$ cat src/rtl/writeback_unit.sv
// Register-file writeback: selects one of NSRC sources and drives a registered write port.
// Latency: one cycle for direct sources; memory source waits out BUSYWAIT (bounded by TIMEOUT).
// Backpressure: STALL asks upstream to hold its request while a memory load is outstanding.
module writeback_unit #(
    parameter int WIDTH    = 8,
    parameter int NSRC     = 4,
    parameter int SEL_W    = 2,
    parameter int RADDR_W  = 3,
    parameter int MEM_SRC  = 1,
    parameter int TIMEOUT  = 255,
    parameter int ZERO_REG = 0
) (
    input  logic                    CLK,
    input  logic                    RESET_N,
    input  logic [NSRC*WIDTH-1:0]   SRC_DATA,
    input  logic [SEL_W-1:0]        WRITESEL,
    input  logic                    WRITEENABLE,
    input  logic [RADDR_W-1:0]      WRITEADDR,
    input  logic                    BUSYWAIT,
    output logic [WIDTH-1:0]        IN,
    output logic [RADDR_W-1:0]      INADDR,
    output logic                    INWRITE,
    output logic                    STALL,
    output logic                    ERR
);

    localparam int CNT_W = $clog2(TIMEOUT + 1);

    localparam logic [0:0] S_IDLE     = 1'b0;
    localparam logic [0:0] S_WAIT_MEM = 1'b1;

    logic [0:0]         r_state;
    logic [CNT_W-1:0]   r_cnt;
    logic [RADDR_W-1:0] r_pend_addr;
    logic [WIDTH-1:0]   r_in;
    logic [RADDR_W-1:0] r_inaddr;
    logic               r_inwrite;
    logic               r_err;

    logic [WIDTH-1:0]   w_sel_dat;
    logic [WIDTH-1:0]   w_mem_dat;
    logic               w_sel_ok;
    logic               w_sel_mem;
    logic [CNT_W-1:0]   w_cnt_inc;
    logic               w_timeout;
    logic               w_req_zero;
    logic               w_pend_zero;

    // Source mux; out-of-range selects yield zero and are flagged separately.
    always_comb begin
        w_sel_dat = '0;
        for (int k = 0; k < NSRC; k++) begin
            if (int'(WRITESEL) == k) begin
                w_sel_dat = SRC_DATA[k*WIDTH +: WIDTH];
            end
        end
    end

    assign w_mem_dat   = SRC_DATA[MEM_SRC*WIDTH +: WIDTH];
    assign w_sel_ok    = (int'(WRITESEL) < NSRC);
    assign w_sel_mem   = (int'(WRITESEL) == MEM_SRC);
    assign w_cnt_inc   = r_cnt + CNT_W'(1);
    // The edge on which the counter would reach TIMEOUT-1 is the last one we wait.
    assign w_timeout   = (int'(w_cnt_inc) >= (TIMEOUT - 1));
    assign w_req_zero  = (ZERO_REG != 0) && (WRITEADDR == '0);
    assign w_pend_zero = (ZERO_REG != 0) && (r_pend_addr == '0);

    // Stall covers the whole wait, including the cycle the blocked request is first presented.
    assign STALL = (r_state == S_WAIT_MEM) ||
                   (WRITEENABLE && w_sel_mem && BUSYWAIT);

    // FSM and registered write port; strobe defaults low so it is a single-cycle pulse.
    always_ff @(posedge CLK or negedge RESET_N) begin
        if (!RESET_N) begin
            r_state     <= S_IDLE;
            r_cnt       <= '0;
            r_pend_addr <= '0;
            r_in        <= '0;
            r_inaddr    <= '0;
            r_inwrite   <= 1'b0;
            r_err       <= 1'b0;
        end else begin
            r_inwrite <= 1'b0;
            case (r_state)
                S_IDLE: begin
                    if (WRITEENABLE) begin
                        if (!w_sel_ok) begin
                            r_err <= 1'b1;
                        end else if (w_sel_mem && BUSYWAIT) begin
                            r_pend_addr <= WRITEADDR;
                            r_cnt       <= '0;
                            r_state     <= S_WAIT_MEM;
                        end else begin
                            r_in      <= w_sel_dat;
                            r_inaddr  <= WRITEADDR;
                            r_inwrite <= !w_req_zero;
                        end
                    end
                end
                S_WAIT_MEM: begin
                    // New requests are ignored here; upstream is holding on STALL.
                    if (!BUSYWAIT) begin
                        r_in      <= w_mem_dat;
                        r_inaddr  <= r_pend_addr;
                        r_inwrite <= !w_pend_zero;
                        r_state   <= S_IDLE;
                    end else begin
                        r_cnt <= w_cnt_inc;
                        if (w_timeout) begin
                            r_err   <= 1'b1;
                            r_state <= S_IDLE;
                        end
                    end
                end
                default: r_state <= S_IDLE;
            endcase
        end
    end

    assign IN      = r_in;
    assign INADDR  = r_inaddr;
    assign INWRITE = r_inwrite;
    assign ERR     = r_err;

endmodule

$ cat config.mk
export PLATFORM = asap7
export DESIGN_NAME = writeback_unit
export DESIGN_NICKNAME = d
export VERILOG_FILES = /design/src/rtl/writeback_unit.sv
export SDC_FILE = /design/constraint.sdc
export NUM_CORES = 1
export LEC_CHECK = 0
export BUFFER_PORTS_ARGS = -buffer_cell BUFx4_ASAP7_75t_R
export CAP_MARGIN = 30
export CORE_MARGIN = 1
export CORE_UTILIZATION = 50
export CORNER = BC
export DETAILED_ROUTE_END_ITERATION = 10
export PLACE_DENSITY = 0.79
export SYNTH_ARGS = -nofsm -noshare
export SYNTH_HDL_FRONTEND = slang
export SYNTH_SLANG_ARGS = --single-unit
$ cat constraint.sdc
# times in ps, capacitances in fF
create_clock -name CLK -period 200 [get_ports CLK]
set_input_delay 40 -clock CLK [delete_from_list [all_inputs] [get_ports CLK]]
set_output_delay 40 -clock CLK [all_outputs]
set_load 2 [all_outputs]
# Word level (Yosys, flattened, before mapping)
# Cells that the tools add are included.
# op_classes
addsub,1
order_cmp,1
eq_ne,9
n_mux,28
n_bitwise,1
n_reduce_logical,9
# op_table
op,count
two-way mux 8 bit,10
one-hot mux 8 bit (2 select lines),2
AND reduction 3 bit,4
two-way mux 1 bit,10
"!= test 2 bit, second input constant",5
two-way mux 3 bit,3
"adder 8 x 1 -> 8 bit, second input constant",1
">= comparator 8 bit, second input constant",1
one-hot mux 3 bit (2 select lines),1
"== test 2 bit, second input constant",2
one-hot mux 1 bit (2 select lines),2
logical AND 1 bit,3
"== test 2 x 1 -> 1 bit, second input constant",1
logical NOT 2 bit,1
"!= test 2 x 1 -> 1 bit, second input constant",1
logical OR 1 bit,1
inverter 1 bit,1
# totals
register_bits,25
in_bits,41
output_inout_bits,14
word_cells,56

# Longest topological paths before layout
# logic_depth
depth_word,8
mapped_depth,5
depth_no_buf,4

# Worst setup path after synthesis
# Ideal clock, no wire load.
# synth_path
path_kind,register -> register
start,register r_state
end,register r_in[1] (netlist: IN[1])
setup_ps,14.8
arrival_time_ps,141.1
required_time_ps,185.2
slack_ps,44.1
path_stages_with_launch,6
n_path_buf,2
synth_period_minus_slack_ps,155.9
cell_sequence,DFFASRHQNx1 BUFx6f NAND2x1 BUFx2 AND4x1 AO221x2
# synth_via
elab_chain_len,3
word_cells_on_any_way,6
classes_between,3 x eq/ne; 1 x mux; 1 x bitwise; 1 x reduce/logical
# synth_rtl
element,line_no,text
"start, declared",32,logic [0:0] r_state;
"start signal, assigned",75,r_state <= S_IDLE;
"start signal, assigned",92,r_state <= S_WAIT_MEM;
"start signal, assigned",106,r_state <= S_IDLE;
inverter 1 bit (no line),--,
!= test 2 bit (no line),--,
AND reduction 3 bit (no line),--,
"end signal, assigned",94,r_in <= w_sel_dat;
"end signal, assigned",103,r_in <= w_mem_dat;
"end, declared",35,logic [WIDTH-1:0] r_in;
# Several ways; a longest one is shown, not always the timed one.
# A chain may end at the register's enable or synchronous reset.

# Final worst setup path
# layout_path
start,register r_state
end,output port STALL
# layout_via
elab_chain_len,1
# layout_rtl
element,line_no,text
logical OR 1 bit,69,assign STALL = (r_state == S_WAIT_MEM) ||
"end, declared",23,"output logic STALL,"
# Every way passes these cells.

==> results by group <==
Run
  • Max Cap Viol: 0

Run status
  • Status: finished clean

Die
  • Initial Utilization: a little over half
  • Die Y: between 8 and 9 µm
  • Row count: 24
  • Die W: about 8.7 µm
  • Core area: roughly 43 µm²
  • IO Pins: 55
  • Die footprint: approximately 76 µm²

Drt
  • Remaining DRCs: 0
  • WL final: roughly 470 µm
  • DR vias/cell: 6.32
  • Vias: about 1.8k
  • Post-DRT Antenna Nets: 0
  • DRT Pass-1 Iters: 3
  • Initial DRC count: 63
  • Avg WL per Cell: about 1.6 µm

Cells and area
  • Antenna diodes: 0
  • Share of cells above drive strength 1: roughly 40%
  • Fin util: 70.5%
  • Register Area: about 9.5 µm²
  • Fill cell count: ~230
  • Fin cells: a little under 300
  • Layout area overhead: 35.1%
  • Final Cell Area: approximately 30 µm²
  • Area of the multi-input gates: ~11 µm²
  • Final net count: around 290

GRT
  • First-pass GRT wire length: around 800 µm
  • Grt M3 use: between 15 and 20%
  • M4 Use GR: about 3.5%
  • Vias in the first global route: roughly 1.8k
  • GR Util M2: between 10% and 20%
  • GR Util All Layers: roughly 8%
  • GRT overflow: 0
  • GRT Max-Usage Layer: M3
  • Largest net degree at the start of global routing: 26

Worst hold path
  • Hold/Removal Path Class: input pin to async pin

Pwr
  • Peak supply drop: slightly below 4 mV
  • Pwr per Cell Area: around 16000 nW/µm²
  • Lkg Pwr: around 15 nW

Worst setup path
  • Reg2reg start: r_state$_DFF_PN0_
  • Worst R2R Path Depth: 4
  • R2R Path End: IN[7]$_DFFE_PN0P_
  • Worst path cell trace: INVx1 -> BUFx3 -> AO21x1 -> BUFx4f
  • Critical path launch point type: register
  • CP arrival: roughly 150 ps
  • Crit path kind: register to output port
  • Crit path required time: ~160 ps
  • Crit end category: output port
  • Slowest stage delay, CP: approximately 55 ps
  • R2r setup slk: 12 ps
  • Max Fanout on Critical Path: 5
  • Max stage delay cell, worst path: DFFASRHQNx1

Clock network
  • Worst skew pair latency: approximately 37 ps
  • Bufs on Longest Clock Path: 2
  • Clock-pin slew on the worst setup and hold paths: about 31 ps
  • Root buffer cell: BUFx2
  • CTS tree: done
  • H-Tree Depth: 1
  • Num Clock Sinks: 25
  • # hold bufs at CTS: 0
  • CTS Buf Count: 3

STA
  • Max Clk Rate: 5.16 GHz
  • Setup ws final: a little over 6 ps
  • Max-slew headroom: between 80% and 90%
  • Final Cycle Share: 96.9%
  • Setup TNS: 0 ps
  • Slew Viols, Final: 0
  • Post-Route Skew: 4.26 ps
  • Tmin final: 194 ps
  • # setup viols final: 0
  • Worst Max-Slew Pin Slew: ~64 ps
  • Hold Fails Final Rpt: 0
  • RSZ-0062 raised after global routing: false

Logic synthesis
  • Seq/Total Area, Yosys: a little over two fifths
  • Mean post-synth cell area: 0.137 µm²
  • Synthesized flop and latch total: 25
  • Yosys warnings: 1
  • Mapped Area: 22.5 µm²
  • Synth cell types: 27
  • Post-synthesis cell count: around 160

Placement
  • Placer Congestion: between 0.4 and 0.5
  • Dpl cell area: between 20 and 30 µm²
  • Setup Slack @ Placement: between 15 and 20 ps
  • Placed Instances: about 290
  • Final HPWL DP: ~390 µm
  • IO Port Bufs: 54
## power breakdown
group | internal [mW] | leakage, nW | switching (mW)
Combinational | 0.108 | 12.1 | 0.0797
Sequential | 0.183 | 2.79 | 0.0240
Clock | 0.0269 | 0.174 | 0.0555
Total | 0.318 | 15.0 | 0.159
## placed cells by master (no fill, tap or decap)
| cell type | n |
|---|---|
| OR5x1 | 1 |
| OA211x2 | 4 |
| BUFx3 | 6 |
| XNOR2x2 | 2 |
| TIEHIx1 | 25 |
| AO21x1 | 18 |
| OR4x1 | 3 |
| OAI21x1 | 2 |
| AND4x1 | 10 |
| OR3x1 | 1 |
| AND2x2 | 10 |
| AO221x2 | 8 |
| AOI21x1 | 4 |
| OA21x2 | 6 |
| NOR2x1 | 6 |
| BUFx4 | 53 |
| DFFASRHQNx1 | 25 |
| AND3x1 | 3 |
| BUFx2 | 4 |
| AO22x1 | 8 |
| OAI22x1 | 2 |
| AO32x1 | 2 |
| AND4x2 | 1 |
| OR2x2 | 1 |
| BUFx4f | 1 |
| INVx1 | 26 |
| INVx4 | 1 |
| NAND2x1 | 10 |
## worst max-delay path by stage
stage,startpoint,end,slack [ps],depth (start not counted)
after CTS,r_state$_DFF_PN0_,STALL,4,4
after detailed placement,WRITESEL[1],r_cnt[2]$_DFFE_PN0P_,18,5
after global placement,WRITESEL[1],r_cnt[2]$_DFFE_PN0P_,22,5
after global routing,r_state$_DFF_PN0_,STALL,1,4
after floorplan,r_state$_DFF_PN0_,IN[1]$_DFFE_PN0P_,44,5
final,r_state$_DFF_PN0_,STALL,6,4
## cells in the mapped netlist, drive strengths merged
cell / instances / area share [%]
OAI22: 2 / 1.3
AO32: 2 / 1.0
XNOR2: 2 / 1.4
NOR2: 6 / 2.3
OR4: 3 / 1.4
OR2: 1 / 0.39
OR3: 1 / 0.39
AND2: 10 / 3.9
DFFASRHQN: 25 / 42
AO221: 8 / 5.7
INV: 27 / 5.5
OR5: 1 / 0.52
AND3: 3 / 1.2
OAI21: 2 / 1.0
OA21: 6 / 2.7
AO21: 18 / 7.0
OA211: 4 / 2.1
AO22: 8 / 4.7
NAND2: 10 / 3.9
BUF: 9 / 4.0
AND4: 11 / 5.1
TIEHI: 1 / 0.19
AOI21: 4 / 2.1
## flip-flops by register name (all words and copies together) (netlist names)
| register | flops |
|---|---|
| IN | 8 |
| r_cnt | 8 |
| INADDR | 3 |
| r_pend_addr | 3 |
| ERR | 1 |
| INWRITE | 1 |
| r_state | 1 |
## kinds of logic after synthesis
kind of cell           after synthesis  synth area share [%]
other                                1                 0.195
buffers and inverters               36                  9.48
AO/OA/AOI/OAI                       54                  27.7
flip-flops                          25                  42.2
AND/OR/NAND/NOR                     46                  19.0
XOR/XNOR                             2                  1.43
## metrics by stage
stage | total power, mW | hold slack [ps]
4_1_cts | 0.478 | 6.17
3_3_place_gp | 0.396 | 36.8
5_1_grt | 0.494 | 4.79
3_5_place_dp | 0.398 | 37.1
2_1_floorplan | 0.330 | 23.1
6_report | 0.478 | 5.17
## what timing repair did
item                                    CTS  global route
endpoints found under the setup margin    1             1
setup buffers                             1             1
resized for setup                         0             1
endpoints found under the hold margin     0             0
## cell type report
cell class              instances  share of cell area, %
clock buffers                   4                  0.961
inverters                      27                   4.04
multi-input cells             102                   35.6
flip-flops and latches         25                   31.2
well taps                      48                   4.61
tie cells                      25                   3.60
repair buffers                 60                   19.9
## critical path: cells and delay by family (launching register included)
kind | cells | cell delay, ps
compound gates | 1 | 18
buf+inv | 3 | 43
flops | 1 | 55
## per-layer routing
metal	share of wire [%]	wire length, µm	vias to the layer above
M2	33	153	940
M4	13	63	34
M1	-	-	710
M5	6.0	28	0
M6	0	0	0
M3	48	224	156
M7	0	0	-
Note: power is estimated with default switching activity, not from simulation.
